[src/rtl/dct_block_loader.sv]
//------------------------------------------------------------------------------
// Module  : dct_block_loader
// Purpose : Serial raster pixels -> fixed-point 8x8 block, double-buffered,
//           presented in parallel to the a0..a63 inputs of the DCT2D core.
// Revision: 1.0  initial release
//------------------------------------------------------------------------------
`default_nettype none

module dct_block_loader #(
  parameter int PIX_W       = 8,
  parameter int DATA_W      = 24,
  parameter int FRAC_BITS   = 8,
  parameter int LEVEL_SHIFT = 0
) (
  input  logic                   clk,
  input  logic                   reset,
  input  logic [PIX_W-1:0]       in_pix,
  input  logic                   in_valid,
  input  logic                   in_sob,
  output logic                   in_ready,
  output logic [64*DATA_W-1:0]   out_block,
  output logic                   out_valid,
  input  logic                   out_ready,
  output logic                   sob_err
);

  localparam int INT_W = DATA_W - FRAC_BITS;

  typedef enum logic [1:0] {
    EMPTY   = 2'd0,
    FILLING = 2'd1,
    FULL    = 2'd2
  } bank_state_t;

  bank_state_t       state [2];
  logic [DATA_W-1:0] mem [2][64];
  logic [5:0]        wr_ptr;
  logic              fill_bank;
  logic              out_bank;

  logic [INT_W-1:0]  int_part;
  logic [DATA_W-1:0] sample;
  logic              accept;
  logic              restart;
  logic              complete;
  logic              handshake;
  logic [5:0]        wr_idx;

  // Pixel to fixed point: integer part either zero-extended or centred
  // around zero, then moved above the fractional bits.
  generate
    if (LEVEL_SHIFT != 0) begin : g_level_shift
      localparam logic [PIX_W:0] HALF = {2'b01, {(PIX_W-1){1'b0}}};
      logic [PIX_W:0] centered;
      assign centered = {1'b0, in_pix} - HALF;
      assign int_part = INT_W'($signed(centered));
    end else begin : g_zero_ext
      assign int_part = INT_W'(in_pix);
    end
  endgenerate

  assign sample = DATA_W'(int_part) << FRAC_BITS;

  // Handshake qualifiers. A start-of-block mid-block restarts the bank at
  // index 0, so it can never also be the completing write.
  assign in_ready  = !reset && (state[fill_bank] != FULL);
  assign accept    = in_valid && in_ready;
  assign restart   = accept && in_sob && (wr_ptr != 6'd0);
  assign complete  = accept && !restart && (wr_ptr == 6'd63);
  assign handshake = out_valid && out_ready;
  assign wr_idx    = restart ? 6'd0 : wr_ptr;

  // Sample storage; the fill bank is never FULL while written, so the
  // presented bank is untouched until it is consumed.
  always_ff @(posedge clk) begin
    if (accept) begin
      mem[fill_bank][wr_idx] <= sample;
    end
  end

  // Bank bookkeeping, write pointer and output presentation.
  always_ff @(posedge clk or posedge reset) begin
    if (reset) begin
      state[0]  <= EMPTY;
      state[1]  <= EMPTY;
      wr_ptr    <= 6'd0;
      fill_bank <= 1'b0;
      out_bank  <= 1'b0;
      out_valid <= 1'b0;
      sob_err   <= 1'b0;
    end else begin
      sob_err <= 1'b0;

      if (accept) begin
        if (restart) begin
          wr_ptr           <= 6'd1;
          state[fill_bank] <= FILLING;
          sob_err          <= 1'b1;
        end else if (complete) begin
          wr_ptr           <= 6'd0;
          state[fill_bank] <= FULL;
          fill_bank        <= !fill_bank;
        end else begin
          wr_ptr           <= wr_ptr + 6'd1;
          state[fill_bank] <= FILLING;
        end
      end

      if (handshake) begin
        // Move to the other bank; keep presenting if it is already full or
        // completes on this very edge.
        state[out_bank] <= EMPTY;
        out_bank        <= !out_bank;
        out_valid       <= (state[!out_bank] == FULL) ||
                           (complete && (fill_bank != out_bank));
      end else if (!out_valid && complete) begin
        out_bank  <= fill_bank;
        out_valid <= 1'b1;
      end
    end
  end

  // Parallel read of the presented bank; zero whenever nothing is presented.
  generate
    for (genvar k = 0; k < 64; k++) begin : g_out
      assign out_block[k*DATA_W +: DATA_W] = out_valid ? mem[out_bank][k] : '0;
    end
  endgenerate

endmodule

`default_nettype wire

[config.mk]
export PLATFORM = asap7
export DESIGN_NAME = dct_block_loader
export DESIGN_NICKNAME = d
export VERILOG_FILES = /design/src/rtl/dct_block_loader.sv
export SDC_FILE = /design/constraint.sdc
export NUM_CORES = 1
export LEC_CHECK = 0
export ABC_CLOCK_PERIOD_IN_PS = 460
export BUFFER_PORTS_ARGS = -buffer_cell BUFx2_ASAP7_75t_R
export CORE_AREA = 0.5 0.5 52.1 52.3
export CORNER = WC
export DETAILED_ROUTE_END_ITERATION = 10
export DIE_AREA = 0 0 52.6 52.8
export GPL_TIMING_DRIVEN = 0
export HOLD_SLACK_MARGIN = 10.0
export SLEW_MARGIN = 20
export SYNTH_ARGS = -nofsm -noshare
export SYNTH_HDL_FRONTEND = slang
export SYNTH_SLANG_ARGS = --single-unit
export TNS_END_PERCENT = 1
[constraint.sdc]
# times in ps, capacitances in fF
create_clock -name clk -period 460 [get_ports clk]
set_input_delay 23 -clock clk [delete_from_list [all_inputs] [get_ports clk]]
set_output_delay 23 -clock clk [all_outputs]
set_load 1 [all_outputs]
==> results of run 1 <==
-- kinds of logic after synthesis --
kind of cell | Yosys count | synth area share, %
simple gates | 1759 | 19.3
xor+xnor | 2 | 0.0398
compound gates | 1582 | 20.4
flops | 1038 | 37.7
buf+inv | 2686 | 22.5
other cells | 2 | 0.0108
-- flip-flops by register name, indices dropped and copies added, names as in the netlist --
register and cells:
state 4, mem 1024, wr_ptr 6, fill_bank 1, sob_err 1, out_bank 1, out_valid 1
-- cells in the mapped netlist (4+ instances only) --
cell         count  area share, %
DFFHQNx1      1024             37
AO21x2          18           0.23
DFFASRHQNx1     14           0.66
INVx2            4          0.029
AND3x1         289            3.1
NOR2x1         122            1.3
BUFx6f           5          0.090
OR2x2           11           0.12
OA211x2        517            7.5
AO211x2          4           0.12
OAI21x1         18           0.26
OA21x2         633            8.0
INVx1          587            3.2
BUFx3          173            1.9
AND2x2          16           0.17
AND4x1           9           0.11
OR4x1           62           0.78
BUFx2         1913             17
AOI21x1         10           0.14
NAND2x1       1208             13
AO21x1         376            4.1
OR5x1           14           0.20
OR3x1           23           0.25
-- area by class of cell --
type	instances	area, µm²
Timing Repair Buffer	637	50.5
Tap cell	575	16.8
Inverter	592	26.1
Fill cell	13000	1670
Buffer	2091	186
Multi-Input combinational cell	3343	323
Sequential cell	1038	304
Clock inverter	11	2.17
Tie cell	1038	45.4
Clock buffer	96	32.0
-- report_power, final --
group	switching (W)	total (W)	internal, W	leakage, nW
sequential	0.000137	0.00254	0.00240	3230
combinational	0.000757	0.00147	0.000703	11700
clock	0.000786	0.00201	0.00123	729
-- layout by cell type, fill, tap and decap left out, drive strengths merged --
master / count
AND2: 16
AND3: 290
AND4: 9
AND5: 3
AO21: 394
AO211: 4
AO221: 3
AO32: 1
AOI21: 10
AOI211: 1
BUF: 2824
CKINVDC: 4
DFFASRHQN: 14
DFFHQN: 1024
INV: 599
NAND2: 1208
NOR2: 123
OA21: 633
OA211: 517
OAI21: 18
OAI22: 1
OR2: 11
OR3: 23
OR4: 62
OR5: 14
TIEHI: 14
TIELO: 1024
XNOR2: 2
-- path summary, 6_finish.rpt --
kind,from,end,depth (start not counted)
setup / recovery,wr_ptr[5],mem[0][285],8
hold / removal,in_pix[6],mem[0][198],3
setup reg to reg,wr_ptr[5],mem[0][285],8
hold reg to reg,mem[0][292],mem[0][292],1
max in group asynchronous,reset,state[2],5
min in group asynchronous,reset,wr_ptr[4],5
-- worst register-to-register path: stages (launching register included) --
cell	delay [ps]
DFFASRHQNx1	107
INVx1	50
OR4x1	85
OR2x2	51
OR5x1	92
BUFx3	53
BUFx4f	47
NAND2x1	22
OA21x2	34
-- what timing repair did --
| item | in CTS | in global routing |
|---|---|---|
| setup buffers | 28 | 34 |
| hold buffers | 34 | 0 |
| pin swaps | 33 | 54 |
| endpoints found under the setup margin | 1544 | 1544 |
| hold endpoints to repair | 136 | 0 |
| gates resized for setup | 540 | 277 |
| gates cloned | 13 | 11 |
-- stage by stage --
| step | instances | util (%) | instance area, µm² | TNS (ps) |
|---|---|---|---|---|
| 3_5_place_dp | 9197 | 34.3 | 912 | -108396 |
| 5_1_grt | 9421 | 37.1 | 985 | -115082 |
| 2_1_floorplan | 8105 | - | 857 | -10098 |
| 4_1_cts | 9377 | 36.5 | 968 | -112090 |
| 3_3_place_gp | 9197 | 34.3 | 912 | -105926 |
| 6_report | 9421 | 37.1 | 985 | -104163 |
-- metal layers --
metal	up-vias	track usage [%]
M1	23600	-
M2	35300	26.9
M3	5914	24.1
M4	1107	5.19
M5	20	2.31
M6	2	0
M7	-	0
==> qor.json, run 1 <==
{
  "port-buffer-count": 517,
  "drt-pass1-iter-count": 5,
  "place.gp.congestion": 0.629,
  "power_leakage_nw": 15700,
  "fin_worst_skew_ps": 17.4,
  "worstPathCellList": "INVx1 > OR4x1 > OR2x2 > OR5x1 > BUFx3 > BUFx4f > NAND2x1 > OA21x2",
  "crit_slowest_cell": "DFFASRHQNx1",
  "critical_path.max_fanout": 10,
  "timing.final.ws_setup_ps": -107,
  "asyncSetResetFlopFracSynth_pct": 1.35,
  "root_buffer": "BUFx16f",
  "routed-wl-m3_um": 13700,
  "proportion_of_layout_cells_with_a_drive_suffix_above_1_pct": 46.1,
  "max_slew.worst_pin.slew_ps": 174,
  "timing.slew.headroom_pct": 45.7,
  "synth_cell_types": 35,
  "initial_core_utilization_pct": 30.4,
  "finalCriticalPeriod_ps": 567,
  "detail_route.drc_violations": 0,
  "top_reg_cell_synth": "DFFHQNx1",
  "worstSkewPairLatency_ps": 139,
  "post-layout-total-power_w": 0.00602,
  "grt_setup_unrepaired": "yes",
  "synth-seq-cells": 1038,
  "synth_seq_area_share_pct": 37.7,
  "grt_overflow_total": 0,
  "ratio_of_final_minimum_period_to_clock_period_pct": 123,
  "fin_hold_ws_ps": 29.1,
  "cp_data_required_time_ps": 573,
  "clk_pin_slew_worst_paths_ps": 23,
  "worst-endpoint-arrival_ps": 681,
  "antenna_cells": 0,
  "routedLengthm2_um": 10600,
  "setup_viol": 1543,
  "wire_length_of_the_first_global_routing_pass_um": 38700,
  "timing_hold_violations_final": 0,
  "ir_worst_vdd_v": 0.00412,
  "postSynthAreaPerCell_um2": 0.114,
  "reg2reg_slack_ps": -107,
  "yosysWarnings": 1,
  "max_stage_delay_ps": 107,
  "floorplan.die.height_um": 52.8,
  "first_global_vias": 54900,
  "drtIter0Drc": 1498,
  "cp-end-kind": "register",
  "via_count": 65900,
  "dieArea_um2": 2780,
  "clk_buf_depth": 3,
  "hold_class": "input port to register",
  "viasPerCell": 7.00,
  "cts-buffers-inserted": 58,
  "post-place-ws_ps": -152,
  "die_width_um": 52.6,
  "final_net_count": 8812,
  "clock.fmax_ghz": 1.76,
  "cts_sinks": 1038,
  "h_tree_level_count": 2,
  "maxCapViolCount": 0,
  "detailed_place_hpwl_um": 22300,
  "outcome": "finished with violations",
  "areaGrowthSynthToFinish_pct": 22.1,
  "route.antenna.remaining_nets": 0,
  "post_synth_inst_count": 7069,
  "core_area_um2": 2660,
  "ios": 1552,
  "maxSlewViolCount": 0,
  "grt_start_max_net_pins": 24,
  "timing.critical_path.max_delay_family": "simple AND/OR/NAND/NOR gates",
  "cell_area_after_technology_mapping_um2": 807,
  "tritoncts": "done",
  "power-per-cell-area_nw_per_um2": 6110,
  "critical_path_class": "register to register",
  "timing.critical_path.buf_inv": 3,
  "m4_wirelength_um": 4150,
  "violations": "negative setup slack",
  "overall_global_routing_usage_pct": 12.0,
  "critical_path.startpoint_type": "register",
  "placementRows": 191,
  "drt-total-wl_um": 29500,
  "wl_per_cell_um": 3.14
}
No activity file was read; power rests on OpenSTA's default activity.
==> run 2: changes to the inputs <==
--- a/config.mk
+++ b/config.mk
@@ -5,12 +5,12 @@
 export SDC_FILE = /design/constraint.sdc
 export NUM_CORES = 1
 export LEC_CHECK = 0
-export ABC_CLOCK_PERIOD_IN_PS = 460
+export ABC_CLOCK_PERIOD_IN_PS = 670
 export BUFFER_PORTS_ARGS = -buffer_cell BUFx2_ASAP7_75t_R
-export CORE_AREA = 0.5 0.5 52.1 52.3
+export CORE_AREA = 0.5 0.5 53.1 53.3
 export CORNER = WC
 export DETAILED_ROUTE_END_ITERATION = 10
-export DIE_AREA = 0 0 52.6 52.8
+export DIE_AREA = 0 0 53.6 53.8
 export GPL_TIMING_DRIVEN = 0
 export HOLD_SLACK_MARGIN = 10.0
 export SLEW_MARGIN = 20
==> constraint.sdc (replaced) <==
# times in ps, capacitances in fF
create_clock -name clk -period 670 [get_ports clk]
set_input_delay 33.5 -clock clk [delete_from_list [all_inputs] [get_ports clk]]
set_output_delay 33.5 -clock clk [all_outputs]
set_load 1 [all_outputs]
==> run 2 against run 1 <==
The run now ends clean; clock skew down 1.9 ps; via count down 1.1%; first-iteration DRC count up 9.2%; largest cell class unchanged; utilization down 3.0 points.
==> qor.json, run 2 (synthesis results as in run 1) <==
{
  "outcome": "finished clean",
  "maxSlewViolCount": 0,
  "largest-register": "mem",
  "post-place-ws_ps": 19.4,
  "timing.final.ws_setup_ps": 6.64,
  "critical_path.max_fanout": 10,
  "port-buffer-count": 517,
  "placementRows": 195,
  "clk_pin_slew_worst_paths_ps": 29,
  "fin_worst_skew_ps": 15.4,
  "detail_route.drc_violations": 0,
  "wl_per_cell_um": 3.15,
  "worstSkewPairLatency_ps": 136,
  "drtIter0Drc": 1636,
  "cts_sinks": 1038,
  "detailed_place_hpwl_um": 22600,
  "layout.cells.most_common": "BUFx2",
  "maxCapViolCount": 0,
  "power-per-cell-area_nw_per_um2": 4240,
  "wire_length_of_the_first_global_routing_pass_um": 38900,
  "multi_input_area_um2": 321,
  "crit_slowest_cell": "DFFASRHQNx1",
  "place.gp.congestion": 0.637,
  "h_tree_level_count": 2,
  "via_count": 65200,
  "grt_overflow_total": 0,
  "nFillCells": 13400,
  "critical_path_class": "register to register",
  "initial_core_utilization_pct": 29.2,
  "timing.critical_path.max_delay_family": "buffers and inverters",
  "proportion_of_layout_cells_with_a_drive_suffix_above_1_pct": 45.1,
  "timing_hold_violations_final": 0,
  "setup_viol": 0,
  "most-common-layout-cells": "BUFx2 (2426), NAND2x1 (1208), TIELOx1 (1024), DFFHQNx1 (1024), OA21x2 (633)",
  "biggest_regs": "mem x1024, wr_ptr x6, state x4",
  "clk_buf_depth": 3,
  "grt_setup_unrepaired": "yes",
  "viasPerCell": 6.98,
  "worstPathCellList": "AND3x1 > BUFx6f > AOI21x1 > BUFx3 > BUFx3 > AOI21x1 > BUFx2 > AND3x1 > AO21x1",
  "ratio_of_final_minimum_period_to_clock_period_pct": 99.0,
  "cts_post_setup_buffers_inserted": 0,
  "core_area_um2": 2770,
  "worst-endpoint-arrival_ps": 770,
  "drt-total-wl_um": 29400,
  "max_slew.worst_pin.slew_ps": 238,
  "grt_start_max_net_pins": 24,
  "first_global_vias": 55100,
  "hold_class": "input port to register",
  "overall_global_routing_usage_pct": 11.6,
  "dieArea_um2": 2880,
  "cp_data_required_time_ps": 776,
  "post-layout-total-power_w": 0.00400,
  "areaGrowthSynthToFinish_pct": 16.9,
  "largest_reg_flops": 1024,
  "cts-buffers-inserted": 59,
  "drt-pass1-iter-count": 8,
  "tritoncts": "done",
  "route.antenna.remaining_nets": 0,
  "die_width_um": 53.6,
  "final_cell_count_no_fill": 9336,
  "critical_path.startpoint_type": "register",
  "timing.slew.headroom_pct": 25.5,
  "ios": 1552,
  "cp-end-kind": "register",
  "finalCriticalPeriod_ps": 663,
  "final_net_count": 8714,
  "floorplan.die.height_um": 53.8,
  "ir_worst_vdd_v": 0.00257,
  "dp_cells": 9209,
  "power_leakage_nw": 14200,
  "clock.fmax_ghz": 1.51,
  "root_buffer": "BUFx16f",
  "max_stage_delay_ps": 114,
  "antenna_cells": 0,
  "layout.area.seq_um2": 304,
  "timing.critical_path.buf_inv": 4
}
## run 2: cell count changes in the layout (fill, tap and decap cells not counted), sizes merged
cell     previous run  this run
BUF              2824      2718
INV               599       607
CKINVDC             4         5
## run 2: per-layer routing
layer,up-vias,GRT usage [%],wire length [µm]
M3,5866,22.5,13300
M6,13,0.0128,49
M4,1227,5.40,4260
M1,23400,-,-
M2,34700,25.5,10300
M7,-,0.0572,17
M5,31,3.50,1480
## run 2: what timing repair did
item                       4_1_cts  5_1_grt
pin swaps                        0        1
cloned                           0        0
setup endpoints to repair      307       35
gates resized for setup         24       10
hold buffers                    18        0
hold endpoints to repair       109        0
## run 2: worst paths after layout
kind,cells past startpoint,from,to,slack [ps]
min reg2reg,1,mem[0][302],mem[0][302],78
min in group asynchronous,4,reset,fill_bank,41
max,9,wr_ptr[4],mem[1][161],7
max in group asynchronous,4,reset,wr_ptr[1],569
min,4,in_pix[7],mem[1][407],31
max reg2reg,9,wr_ptr[4],mem[1][161],7
## run 2: area by class of cell
type / instances / share of cell area, %
sequential: 1038 / 32.2
tap: 587 / 1.82
buffer: 2094 / 16.6
multi-input combinational: 3343 / 34.1
clock inverter: 20 / 0.311
clock buffer: 89 / 3.33
tie: 1038 / 4.81
inverter: 592 / 2.76
timing repair buffer: 535 / 4.14
## run 2: worst min-delay path, stage by stage
cell    delay (ps)
BUFx2           28
BUFx2           62
AND3x1          39
AO21x1          27
## run 2: stage by stage
| stage | util [%] | hold slack (ps) | setup TNS (ps) | cell area (µm²) |
|---|---|---|---|---|
| after floorplan | - | 53.1 | 0 | 852 |
| after CTS | 34.1 | 10.0 | -5.83 | 943 |
| after global placement | 32.8 | 77.7 | 0 | 907 |
| final | 34.1 | 31.2 | 0 | 943 |
| after global routing | 34.1 | 18.7 | -6.93 | 943 |
| after detailed placement | 32.8 | 77.8 | 0 | 907 |
## run 2: where the power goes
part,leakage (nW),total [W],switching (W),internal (W)
Combinational,10300,0.000874,0.000486,0.000378
Sequential,3230,0.00174,0.0000940,0.00165
Clock,728,0.00138,0.000546,0.000837
==> run 3: changes to the inputs <==
--- a/config.mk
+++ b/config.mk
@@ -13,6 +13,7 @@
 export DIE_AREA = 0 0 53.6 53.8
 export GPL_TIMING_DRIVEN = 0
 export HOLD_SLACK_MARGIN = 10.0
+export SETUP_SLACK_MARGIN = 40.0
 export SLEW_MARGIN = 20
 export SYNTH_ARGS = -nofsm -noshare
 export SYNTH_HDL_FRONTEND = slang
==> run 3 against run 2 <==
Cell area up 0.11%; die area unchanged; total power about the same; first-iteration DRC count up 1.6%; maximum frequency up 3.5%; clock power about the same; clock skew up 0.74 ps; via count down 0.10%; sequential share of layout area about the same; hold slack better by 1.2 ps; critical path depth unchanged; final cell count about the same; largest cell class unchanged.
==> qor.json, run 3 (synthesis results as in run 1) <==
{
  "outcome": "finished clean",
  "clock.fmax_ghz": 1.56,
  "cts-buffers-inserted": 59,
  "grt_setup_unrepaired": "yes",
  "critical_path_class": "register to register",
  "placementRows": 195,
  "detail_route.drc_violations": 0,
  "root_buffer": "BUFx16f",
  "setup_viol": 0,
  "dieArea_um2": 2880,
  "port-buffer-count": 517,
  "timing.setup.tns_ps": 0,
  "cts_sinks": 1038,
  "most-common-layout-cells": "BUFx2 (2428), NAND2x1 (1208), TIELOx1 (1024), DFFHQNx1 (1024), OA21x2 (633)",
  "grt_overflow_total": 0,
  "largest-register": "mem",
  "busiest_layer": "M2",
  "drtIter0Drc": 1662,
  "grt_use_m4_pct": 5.37,
  "clk_buf_depth": 3,
  "tritoncts": "done",
  "clk_pin_slew_worst_paths_ps": 24,
  "viasPerCell": 6.97,
  "overall_global_routing_usage_pct": 11.6,
  "ir_worst_vdd_v": 0.00257,
  "route.antenna.remaining_nets": 0,
  "maxSlewViolCount": 0,
  "worst-endpoint-arrival_ps": 755,
  "detailed_place_hpwl_um": 22600,
  "layout.area.seq_um2": 304,
  "h_tree_level_count": 2,
  "grt_util_m3_pct": 22.5,
  "via_count": 65100,
  "power-per-cell-area_nw_per_um2": 4240,
  "floorplan.die.height_um": 53.8,
  "grt_start_max_net_pins": 24,
  "wire_length_of_the_first_global_routing_pass_um": 39000,
  "antenna_cells": 0,
  "final_cell_count_no_fill": 9345,
  "die_width_um": 53.6,
  "drt-pass1-iter-count": 6,
  "final_util_pct": 34.1,
  "wl_per_cell_um": 3.15,
  "timing_hold_violations_final": 0,
  "layout.cells.most_common": "BUFx2",
  "timing.hold.worst.start": "in_pix[5]",
  "max_slew.worst_pin.slew_ps": 235,
  "initial_core_utilization_pct": 29.2,
  "biggest_regs": "mem x1024, wr_ptr x6, state x4",
  "critical_path.reg2reg.startpoint": "wr_ptr[4]",
  "critical_path.startpoint_type": "register",
  "proportion_of_layout_cells_with_a_drive_suffix_above_1_pct": 45.2,
  "final_net_count": 8723,
  "maxCapViolCount": 0,
  "timing.slew.headroom_pct": 26.7,
  "fin_worst_skew_ps": 16.2,
  "hold_class": "input port to register",
  "multi_input_area_um2": 321,
  "cp_data_required_time_ps": 784,
  "ios": 1552,
  "place.gp.congestion": 0.637,
  "dp_cells": 9209,
  "worstSkewPairLatency_ps": 138,
  "largest_reg_flops": 1024,
  "power_leakage_nw": 14300,
  "core_area_um2": 2770,
  "ratio_of_final_minimum_period_to_clock_period_pct": 95.7,
  "first_global_vias": 55100,
  "cp-end-kind": "register",
  "areaGrowthSynthToFinish_pct": 17.0,
  "nFillCells": 13400,
  "worst_setup_path_startpoint": "wr_ptr[4]",
  "critical_path.max_fanout": 10,
  "drt-total-wl_um": 29400,
  "grtUsagem2_pct": 25.5,
  "finalCriticalPeriod_ps": 641
}
-- run 3: cell count changes in the layout (fill, tap and decap cells not counted) --
| cell | change |
|---|---|
| BUFx2 | +2 |
| BUFx4f | +5 |
| BUFx6f | +2 |
-- run 3: path summary, 6_finish.rpt --
path | end | slack [ps] | depth (start not counted)
max | mem[1][327] | 29 | 9
min | mem[0][261] | 32 | 3
max reg2reg | mem[1][327] | 29 | 9
min reg2reg | mem[0][302] | 78 | 1
max in group asynchronous | wr_ptr[1] | 574 | 4
min in group asynchronous | state[3] | 37 | 4
-- run 3: metal layers --
metal | wire length [µm] | share of wire (%) | up-vias
M7 | 16 | 0.054 | -
M6 | 18 | 0.061 | 12
M5 | 1490 | 5.1 | 24
M4 | 4220 | 14 | 1215
M3 | 13300 | 45 | 5841
M2 | 10400 | 35 | 34600
M1 | - | - | 23400
-- run 3: worst max-delay path, cell delays in order, from the launching register on --
cell         delay (ps)
DFFASRHQNx1         115
AND3x1               53
BUFx6f               36
AOI21x1              24
BUFx3                47
BUFx3                53
AOI21x1             105
BUFx3                85
AND3x1               54
AO21x1               29
-- run 3: cell type report --
cell class | count | share of cell area (%)
sequential | 1038 | 32.2
clock buffer | 89 | 3.33
tie | 1038 | 4.81
timing repair buffer | 544 | 4.21
inverter | 592 | 2.75
tap | 587 | 1.81
multi-input combinational | 3343 | 34.0
buffer | 2094 | 16.6
clock inverter | 20 | 0.310
-- run 3: where the power goes --
group	switching (W)	leakage, nW	internal, W
Combinational	0.000487	10300	0.000380
Clock	0.000546	728	0.000837
Sequential	0.0000942	3230	0.00165
Total	0.00113	14300	0.00286
-- run 3: per-stage QoR --
stage / hold WS [ps] / setup WS [ps] / total power, W / area (µm²)
after floorplan: 53.1 / 156 / 0.00245 / 852
after global placement: 77.7 / 30.4 / 0.00263 / 907
after detailed placement: 77.8 / 19.4 / 0.00264 / 907
after CTS: 10.1 / 20.1 / 0.00399 / 944
after global routing: 18.6 / 15.4 / 0.00408 / 944
final: 32.4 / 29.0 / 0.00401 / 944
-- run 3: what timing repair did --
| item | 4_1_cts | 5_1_grt |
|---|---|---|
| setup buffers | 5 | 3 |
| hold buffers | 19 | 0 |
| pin swaps | 1 | 1 |
| hold endpoints to repair | 109 | 0 |
| resized for setup | 47 | 0 |
| gates cloned | 0 | 0 |
| endpoints found under the setup margin | 531 | 420 |
